$ cat src/rtl/fifo_arb_pkg.sv
// Shared types and defaults for the two-requester FIFO write arbiter.
package fifo_arb_pkg;

  typedef enum logic [1:0] {
    IDLE   = 2'd0,
    BURST0 = 2'd1,
    BURST1 = 2'd2
  } arb_state_e;

  localparam int unsigned BURST_LEN_DEF = 4;

  // Narrowest counter that can hold the value n.
  function automatic int unsigned cnt_w(input int unsigned n);
    return $clog2(n + 1);
  endfunction

endpackage

$ cat src/rtl/arb_beat_counter.sv
// Beat counter for one arbitration tenure: clear, increment, last-beat flag.
module arb_beat_counter #(
  parameter int unsigned BURST_LEN = 4,
  parameter int unsigned CW        = 3
) (
  input  logic clk_i,
  input  logic rst_i,
  input  logic clr_i,
  input  logic inc_i,
  output logic last_o
);

  logic [CW-1:0] cnt_q, cnt_d;

  always_comb begin
    cnt_d = cnt_q;
    if (clr_i)      cnt_d = '0;
    else if (inc_i) cnt_d = cnt_q + 1'b1;
  end

  always_ff @(posedge clk_i) begin
    if (rst_i) cnt_q <= '0;
    else       cnt_q <= cnt_d;
  end

  // High when the next accepted beat completes the tenure.
  assign last_o = (cnt_q == CW'(BURST_LEN - 1));

endmodule

$ cat src/rtl/fifo_wr_arbiter.sv
// Two-requester burst arbiter feeding one FIFO write port.
// Optional: ARB_HALF_FULL_THROTTLE_EN throttles requester 1 on half-full.
module fifo_wr_arbiter
  import fifo_arb_pkg::*;
#(
  parameter int unsigned WIDTH     = 8,
  parameter int unsigned BURST_LEN = BURST_LEN_DEF
) (
  input  logic             iCLK,
  input  logic             iRST,
  input  logic             iReq0,
  input  logic             iReq1,
  input  logic [WIDTH-1:0] iData0,
  input  logic [WIDTH-1:0] iData1,
  output logic             oAck0,
  output logic             oAck1,
  input  logic             iFull,
  input  logic             iHalfFull,
  output logic             oWrEn,
  output logic [WIDTH-1:0] oWrData,
  output logic [1:0]       oGrant,
  output logic             oBusy
);

  localparam int unsigned CW = cnt_w(BURST_LEN);

  arb_state_e state_q, state_d;
  logic       last_q, last_d;
  logic       el0, el1;
  logic       thr_ok, hf_exit;
  logic       ack0, ack1;
  logic       beat_last;
  logic       cnt_clr;

`ifdef ARB_HALF_FULL_THROTTLE_EN
  assign thr_ok  = ~iHalfFull;
  assign hf_exit = iHalfFull;
`else
  logic hf_unused;
  assign hf_unused = iHalfFull;
  assign thr_ok    = 1'b1;
  assign hf_exit   = 1'b0;
`endif

  assign el0 = iReq0 & ~iFull;
  assign el1 = iReq1 & ~iFull & thr_ok;

  always_comb begin
    state_d = state_q;
    last_d  = last_q;
    ack0    = 1'b0;
    ack1    = 1'b0;
    oGrant  = 2'b00;
    oWrData = '0;
    oBusy   = 1'b0;
    unique case (state_q)
      IDLE: begin
        if (el0 & el1) state_d = last_q ? BURST0 : BURST1;
        else if (el0)  state_d = BURST0;
        else if (el1)  state_d = BURST1;
      end
      BURST0: begin
        oGrant  = 2'b01;
        oBusy   = 1'b1;
        oWrData = iData0;
        ack0    = iReq0 & ~iFull & ~iRST;
        if (~iReq0 | (ack0 & beat_last)) begin
          state_d = IDLE;
          last_d  = 1'b0;
        end
      end
      BURST1: begin
        oGrant  = 2'b10;
        oBusy   = 1'b1;
        oWrData = iData1;
        ack1    = iReq1 & ~iFull & thr_ok & ~iRST;
        if (~iReq1 | hf_exit | (ack1 & beat_last)) begin
          state_d = IDLE;
          last_d  = 1'b1;
        end
      end
      default: state_d = IDLE;
    endcase
    // Reset cycle presents an idle port even if a burst was in flight.
    if (iRST) begin
      oGrant  = 2'b00;
      oWrData = '0;
      oBusy   = 1'b0;
    end
  end

  always_ff @(posedge iCLK) begin
    if (iRST) begin
      state_q <= IDLE;
      last_q  <= 1'b1;
    end else begin
      state_q <= state_d;
      last_q  <= last_d;
    end
  end

  assign cnt_clr = (state_q == IDLE) | (state_d == IDLE);

  arb_beat_counter #(
    .BURST_LEN (BURST_LEN),
    .CW        (CW)
  ) u_cnt (
    .clk_i  (iCLK),
    .rst_i  (iRST),
    .clr_i  (cnt_clr),
    .inc_i  (ack0 | ack1),
    .last_o (beat_last)
  );

  assign oAck0 = ack0;
  assign oAck1 = ack1;
  assign oWrEn = ack0 | ack1;

endmodule

$ cat config.mk
export PLATFORM = asap7
export DESIGN_NAME = fifo_wr_arbiter
export DESIGN_NICKNAME = d
export VERILOG_FILES = /design/src/rtl/fifo_arb_pkg.sv /design/src/rtl/arb_beat_counter.sv /design/src/rtl/fifo_wr_arbiter.sv
export SDC_FILE = /design/constraint.sdc
export NUM_CORES = 1
export LEC_CHECK = 0
export ABC_AREA = 0
export BUFFER_PORTS_ARGS = -buffer_cell BUFx2_ASAP7_75t_R
export CORE_AREA = 0.5 0.5 4.6 4.8
export CORNER = WC
export CTS_CLUSTER_DIAMETER = 25
export DETAILED_ROUTE_END_ITERATION = 10
export DIE_AREA = 0 0 5.1 5.3
export PLACE_DENSITY = 0.83
export SLEW_MARGIN = 20
export SYNTH_ARGS = -nofsm -noshare
export SYNTH_HDL_FRONTEND = slang
export SYNTH_SLANG_ARGS = --single-unit
export TNS_END_PERCENT = 50
$ cat constraint.sdc
# times in ps, capacitances in fF
create_clock -name iCLK -period 620 [get_ports iCLK]
set_clock_uncertainty 20 [all_clocks]
set_input_delay 93 -clock iCLK [delete_from_list [all_inputs] [get_ports iCLK]]
set_output_delay 93 -clock iCLK [all_outputs]
set_load 3 [all_outputs]
==> results of run 1 <==
==> worst max-delay path by stage <==
stage,slack (ps),cells past startpoint,to
after floorplan,227,4,oWrData[0]
after global placement,135,6,oWrEn
after detailed placement,131,6,oWrEn
after CTS,102,5,oWrEn
after global routing,80,5,oWrEn
final,102,5,oWrEn
==> stage by stage <==
step	power, mW	util	setup slack [ps]	instance area, um2
2_1_floorplan	0.0127	-	227	6.30
3_3_place_gp	0.0153	0.571	135	9.36
3_5_place_dp	0.0154	0.571	131	9.36
4_1_cts	0.0218	0.584	102	9.58
5_1_grt	0.0224	0.584	80.0	9.58
6_report	0.0217	0.584	102	9.58
==> cells in the final DEF, fill, tap and decap left out <==
master     n
AOI21x1    1
INVx1      6
AOI22x1    1
OR4x2      1
OA21x2     1
AND3x1     4
INVx2      1
AO32x1     2
NAND2x1    1
OR5x1      1
AO21x1     2
DFFHQNx1   6
AND4x1     1
BUFx2     37
OAI21x1    3
OR2x2      2
AND2x2     1
OR3x1      1
AO221x2    1
AO22x1     9
AND4x2     3
==> power by group through the flow <==
stage / registers [mW] / logic (mW) / clock network, mW
after global routing: 0.00964 / 0.00576 / 0.00701
after global placement: 0.00987 / 0.00545 / 0
after detailed placement: 0.00988 / 0.00551 / 0
after CTS: 0.00964 / 0.00553 / 0.00667
final: 0.00964 / 0.00549 / 0.00657
after floorplan: 0.00985 / 0.00285 / 0
==> flip-flops by register name, indices dropped and copies added (netlist names) <==
register and flops:
u_cnt.cnt_q 3, state_q 2, last_q 1
==> routing by layer <==
metal	up-vias	share of wire	global-route usage
M7	-	0	0
M4	10	0.20	0.0265
M1	265	-	-
M6	0	0	0
M3	52	0.43	0.110
M2	307	0.33	0.154
M5	0	0.029	0.0316
==> synth_stat cells <==
cell type	count
AND4x1	1
AO22x1	9
OR2x2	2
DFFHQNx1	6
OAI21x1	3
OR4x2	1
AO21x1	2
AND2x2	1
NAND2x1	1
AND3x1	4
OR3x1	1
INVx2	1
AO221x2	1
AOI22x1	1
OA21x2	1
OR5x1	1
BUFx2	4
INVx1	6
AO32x1	2
AOI21x1	1
AND4x2	3
==> cell type report <==
class | instances | area, um2 | area share
Sequential cell | 6 | 1.75 | 0.183
Multi-Input combinational cell | 35 | 3.94 | 0.411
Clock buffer | 3 | 0.219 | 0.0228
Tap cell | 30 | 0.875 | 0.0913
Timing Repair Buffer | 34 | 2.48 | 0.259
Inverter | 7 | 0.321 | 0.0335
==> cell families (layout without fill, tap and decap cells) <==
kind of cell | count (synthesis) | in the layout
simple gates | 15 | 15
flops | 6 | 6
compound gates | 20 | 20
buf+inv | 11 | 44
==> worst max-delay path: stages (launching register included) <==
cell and delay [ps]:
DFFHQNx1 92, INVx1 27, AND3x1 88, AO22x1 75, AND2x2 38, BUFx2 34
==> results.toml, run 1 <==
[run_status]
status = "complete, no violations"

[synthesis]
yosysWarnings = 1
syn_inst = 52
yosysTopAreaCell = "DFFHQNx1"
synth_comb_area_leader = "compound AO/OA/AOI/OAI gates"
syn_area_um2 = 6.30
yosys.area_share.adder = 0
ys_ff_latch = 6
synth_cell_type_count = 21
syn_avg_cell_area_um2 = 0.121
yosys.area_share.simple = 0.234
synth-compound-area-share = 0.391
ys_seq_area_frac = 0.278
synth_area_leaders = "DFFHQNx1, AO22x1, AND3x1, AND4x2, OAI21x1"
synth-xor-area-share = 0
synth_nets = 74
synth.top_cell.area_share = 0.278

[pwr]
swShare = 0.256
pwr-share-seq = 0.444
power_frac_comb = 0.253
p_leak_nw = 122
switchingPower_mw = 0.00555
max-vdd-ir-drop_v = 0.000517
power_frac_clock = 0.303
power.density_mw_per_mm2 = 2270
intPower_mw = 0.0160

[sta]
maxSlewHeadroom = 0.617
setup_viol = 0
period_share = 0.835
fin_tns_setup_ps = 0
maxSlewViolCount = 0
fmax_ghz = 1.93
tightest_slew_ps = 123
timing.hold.ws_ps = 68.0
hold_viol = 0
timing.final.crit_period_ps = 518
rsz0062_at_grt = "no"

[clocking]
hold_buffers = 0
cts_buffer_depth = 2
clk_latency_ps = 51
cts_resized = 0
cts.sink_count = 6
cts_buffers = 3
cts_max_level = 1
clock-root-buffer = "BUFx2"
cts_setup_buffers = 0
clk_transition_reported_paths_ps = 17
cts_tree = "built"

[hold_path]
worstHoldStart = "iRST"
min_to = "last_q"
hold_path_class = "in2reg"
hold_path_depth = 2

[final_layout]
diodes = 0
instances_no_fill = 115
syn_to_final_growth_pct = 52.1
drive_above_1_share = 0.553
fillers = 106
nNetsFinal = 109

[floorplan]
initial_core_util = 0.384
fp.dieArea_um2 = 27.0
fp-row-count = 15
dieHeight_um = 5.30
die_w_um = 5.10
io_pins = 36
core-area_um2 = 16.4

[critical_path]
cp-startpoint = "state_q[1]"
r2r_setup_slack_ps = 237
r2r_start = "state_q[1]"
cp_max_fo = 14
reg2reg_to = "u_cnt.cnt_q[2]"
arrival_ps = 405
critPathKind = "reg2out"
cp.required_ps = 507
critPathLaunchType = "flip-flop"
cp-end-kind = "primary output"
r2r_cells = 5

[placement]
dpl.hpwl_um = 118
port_buffers = 34
gp_congestion = 0.472
dp_cells = 112

[grt]
grt_usage = 0.0648
grt_max_degree = 15
grt-ovfl-total = 0
grt_pass1_vias = 586
grt_pass1_wl_um = 218

[detailed_routing]
wl_m4_um = 28
drtPass1Iterations = 3
wl_per_cell_um = 1.20
postRouteAntennaNets = 0
vias = 634
routed_wl_um = 138
via_per_inst = 5.51
first_iter_violations = 9
wl_m2_um = 46
wl_m3_um = 59
drc = 0

[flow_run]
max-cap-violations = 0
No activity file was read; power rests on OpenSTA's default activity.
==> inputs of run 2 (changes only) <==
--- a/config.mk
+++ b/config.mk
@@ -7,12 +7,12 @@
 export LEC_CHECK = 0
 export ABC_AREA = 0
 export BUFFER_PORTS_ARGS = -buffer_cell BUFx2_ASAP7_75t_R
-export CORE_AREA = 0.5 0.5 4.6 4.8
+export CORE_MARGIN = 0.5
+export CORE_UTILIZATION = 36
 export CORNER = WC
 export CTS_CLUSTER_DIAMETER = 25
 export DETAILED_ROUTE_END_ITERATION = 10
-export DIE_AREA = 0 0 5.1 5.3
-export PLACE_DENSITY = 0.83
+export PLACE_DENSITY = 0.82
 export SLEW_MARGIN = 20
 export SYNTH_ARGS = -nofsm -noshare
 export SYNTH_HDL_FRONTEND = slang
==> constraint.sdc (replaced) <==
# times in ps, capacitances in fF
create_clock -name iCLK -period 444 [get_ports iCLK]
set_clock_uncertainty 20 [all_clocks]
set_input_delay 66.6 -clock iCLK [delete_from_list [all_inputs] [get_ports iCLK]]
set_output_delay 66.6 -clock iCLK [all_outputs]
set_load 3 [all_outputs]
==> results.toml, run 2 (synthesis results as in run 1) <==
[pwr]
max-vdd-ir-drop_v = 0.000660
p_total_mw = 0.0306
power.density_mw_per_mm2 = 3140
p_leak_nw = 129

[clocking]
cts_buffer_depth = 2
cts.sink_count = 6
hold_buffers = 0
clock-root-buffer = "BUFx2"
cts_buffers = 3
cts_setup_buffers = 0
cts_tree = "built"
clk_latency_ps = 52
cts_max_level = 1
clk_transition_reported_paths_ps = 17

[detailed_routing]
postRouteAntennaNets = 0
first_iter_violations = 1
drtPass1Iterations = 2
vias = 634
drc = 0
routed_wl_um = 154
via_per_inst = 5.42
wl_per_cell_um = 1.32

[final_layout]
drive_above_1_share = 0.586
regMostFlops = "u_cnt.cnt_q"
diodes = 0
final_common_cell = "BUFx2"
reg_top3 = "u_cnt.cnt_q (3), state_q (2), last_q (1)"
nNetsFinal = 111
final_cell_mix = "BUFx2, AO22x1, INVx1, DFFHQNx1"
fillers = 111
fin_area_um2 = 9.77
multi_input_area_um2 = 3.97
syn_to_final_growth_pct = 55.1
regArea_um2 = 1.75
largest_register_ffs = 3

[grt]
grt_pass1_wl_um = 257
grt-ovfl-total = 0
grt_pass1_vias = 624
grt_max_degree = 13
grt_usage = 0.0749

[placement]
place_ws_ps = 46.6
gp_congestion = 0.493
placed_area_um2 = 9.52
port_buffers = 34
dpl.hpwl_um = 134

[critical_path]
cp-startpoint = "state_q[1]"
critPathKind = "reg2out"
cp_max_fo = 8
cp.required_ps = 357
r2r_start = "state_q[1]"
cp-end-kind = "primary output"
arrival_ps = 342
critPathLaunchType = "flip-flop"

[floorplan]
die_w_um = 5.18
core-area_um2 = 16.6
initial_core_util = 0.379
fp-row-count = 15
io_pins = 36
dieHeight_um = 5.18
fp.dieArea_um2 = 26.9

[sta]
fmax_ghz = 2.33
timing.final.crit_period_ps = 429
fin_tns_setup_ps = 0
maxSlewViolCount = 0
setup_viol = 0
worst_slack_ps = 15.0
period_share = 0.966
hold_viol = 0
rsz0062_at_grt = "no"
tightest_slew_ps = 69.4
maxSlewHeadroom = 0.783

[run_status]
status = "complete, no violations"

[hold_path]
hold_path_class = "in2reg"
worstHoldStart = "iRST"

[flow_run]
max-cap-violations = 0
==> run 2: critical path: stages (launching register included) <==
cell and delay [ps]:
DFFHQNx1 90, INVx1 27, AND3x2 56, BUFx3 42, AO22x1 39, BUFx2 36
==> run 2: final cells by class <==
class                           instances  share of cell area
Clock buffer                            3              0.0224
Sequential cell                         6               0.179
Tap cell                               30              0.0896
Inverter                                7              0.0328
Timing Repair Buffer                   36               0.270
Multi-Input combinational cell         35               0.406
==> run 2: through the flow <==
stage	instances	hold slack (ps)	util
after floorplan	52	66.0	-
after global placement	114	88.5	0.573
after detailed placement	114	90.3	0.573
after CTS	117	40.9	0.587
after global routing	117	38.8	0.588
final	117	40.9	0.588
==> run 2: final timing paths <==
kind,slack (ps),end,cells past startpoint
worst min register to register,91,u_cnt.cnt_q[1],2
worst min-delay path,41,last_q,2
worst max register to register,76,u_cnt.cnt_q[2],6
worst max-delay path,15,oWrData[7],5
==> run 2: where the power goes <==
group / switching, mW / internal [mW]
sequential: 0.000313 / 0.0131
combinational: 0.00369 / 0.00412
clock: 0.00397 / 0.00531
total: 0.00797 / 0.0225
==> run 2: repair_timing <==
action / CTS / global route
pin swaps: 0 / 0
resized for setup: 1 / 1
endpoints found under the setup margin: 1 / 7
gates cloned: 0 / 0
==> run 2: routing by layer <==
metal	up-vias	routed length (um)	track usage
M5	0	3	0.0328
M6	0	0	0
M2	309	52	0.154
M4	5	26	0.0396
M1	269	-	-
M3	51	72	0.142
M7	-	0	0
==> inputs of run 3 (changes only) <==
--- a/config.mk
+++ b/config.mk
@@ -7,12 +7,14 @@
 export LEC_CHECK = 0
 export ABC_AREA = 0
 export BUFFER_PORTS_ARGS = -buffer_cell BUFx2_ASAP7_75t_R
-export CORE_MARGIN = 0.5
-export CORE_UTILIZATION = 36
+export CORE_AREA = 0.5 0.5 4.6 4.8
 export CORNER = WC
+export CTS_BUF_LIST = BUFx4_ASAP7_75t_R
 export CTS_CLUSTER_DIAMETER = 25
 export DETAILED_ROUTE_END_ITERATION = 10
-export PLACE_DENSITY = 0.82
+export DIE_AREA = 0 0 5.1 5.3
+export PLACE_DENSITY = 0.83
+export REMOVE_ABC_BUFFERS = 1
 export SLEW_MARGIN = 20
 export SYNTH_ARGS = -nofsm -noshare
 export SYNTH_HDL_FRONTEND = slang
==> constraint.sdc (replaced) <==
# times in ps, capacitances in fF
create_clock -name iCLK -period 530 [get_ports iCLK]
set_clock_uncertainty 20 [all_clocks]
set_input_delay 79.5 -clock iCLK [delete_from_list [all_inputs] [get_ports iCLK]]
set_output_delay 79.5 -clock iCLK [all_outputs]
set_load 3 [all_outputs]
==> results.toml, run 3 (synthesis results as in run 1) <==
[sta]
maxSlewViolCount = 0
timing.final.crit_period_ps = 473
hold_viol = 0
tightest_slew_ps = 74.0
rsz0062_at_grt = "no"
maxSlewHeadroom = 0.769
fmax_ghz = 2.11
setup_viol = 0
period_share = 0.893
timing.hold.ws_ps = 42.7
fin_tns_setup_ps = 0

[clocking]
clock-root-buffer = "BUFx4"
cts.sink_count = 6
cts_buffer_depth = 2
hold_buffers = 0
cts_max_level = 1
cts_tree = "built"
cts_buffers = 3
clk_latency_ps = 64
cts_setup_buffers = 0
cts_resized = 0
clk_transition_reported_paths_ps = 17

[placement]
gp_congestion = 0.489
dp_cells = 114
port_buffers = 34
dpl.hpwl_um = 122

[final_layout]
final_common_cell = "BUFx2"
nNetsFinal = 111
instances_no_fill = 117
reg_top3 = "u_cnt.cnt_q (3), state_q (2), last_q (1)"
regMostFlops = "u_cnt.cnt_q"
final_cell_mix = "BUFx2, AO22x1, INVx1, DFFHQNx1, AND3x1"
syn_to_final_growth_pct = 55.8
largest_register_ffs = 3
diodes = 0
drive_above_1_share = 0.563

[floorplan]
fp.dieArea_um2 = 27.0
die_w_um = 5.10
initial_core_util = 0.384
core-area_um2 = 16.4
dieHeight_um = 5.30
fp-row-count = 15
io_pins = 36

[critical_path]
cp-end-kind = "primary output"
critPathKind = "reg2out"
cp.required_ps = 431
critPathLaunchType = "flip-flop"
arrival_ps = 374
cp_max_fo = 5

[grt]
grt_usage = 0.0639
grt_max_degree = 11
grt_pass1_vias = 600
use_m3 = 0.132
m2_usage = 0.111
grt-ovfl-total = 0
m4_usage = 0.0354
grt_pass1_wl_um = 209
busiest_layer = "M3"

[flow_run]
max-cap-violations = 0

[detailed_routing]
vias = 630
first_iter_violations = 8
wl_per_cell_um = 1.19
drtPass1Iterations = 2
postRouteAntennaNets = 0
drc = 0
via_per_inst = 5.38
routed_wl_um = 139

[run_status]
status = "complete, no violations"

[pwr]
max-vdd-ir-drop_v = 0.000589
p_leak_nw = 129
power.density_mw_per_mm2 = 2970

[hold_path]
hold_path_class = "in2reg"
[run 3: layout make-up]
type	count	area, um2
fill	92	6.59
multi-input combinational	35	3.94
timing repair buffer	36	2.62
sequential	6	1.75
tap	30	0.875
inverter	7	0.321
clock buffer	3	0.306
[run 3: critical path, stage by stage, from the launching register on]
cell,delay (ps)
DFFHQNx1,90
INVx1,26
AND3x1,59
AO22x1,62
AND2x2,38
BUFx2,33
[run 3: routing by layer]
metal / wire, um / vias up
M1: - / 269
M2: 43 / 306
M3: 63 / 48
M4: 29 / 7
M5: 3 / 0
M6: 0 / 0
M7: 0 / -
[run 3: final timing paths]
check                                     from             end  slack (ps)  cells after the start
worst min-delay path                      iRST          last_q          43                      2
worst min register to register  u_cnt.cnt_q[1]  u_cnt.cnt_q[1]          89                      2
worst max-delay path                state_q[1]           oWrEn          57                      5
worst max register to register  u_cnt.cnt_q[2]          last_q         172                      5
[run 3: report_power, final]
part / switching [mW] / internal, mW / total, mW
Combinational: 0.00301 / 0.00339 / 0.00652
Clock: 0.00344 / 0.00788 / 0.0113
Sequential: 0.000263 / 0.0110 / 0.0113
[run 3: per-stage QoR]
step	setup WS, ps	power (mW)	util	cell area, um2
after floorplan	111	0.0145	-	6.01
after global placement	111	0.0180	0.580	9.51
after detailed placement	111	0.0181	0.580	9.51
after CTS	56.6	0.0292	0.598	9.81
after global routing	42.3	0.0299	0.598	9.81
final	56.7	0.0291	0.598	9.81
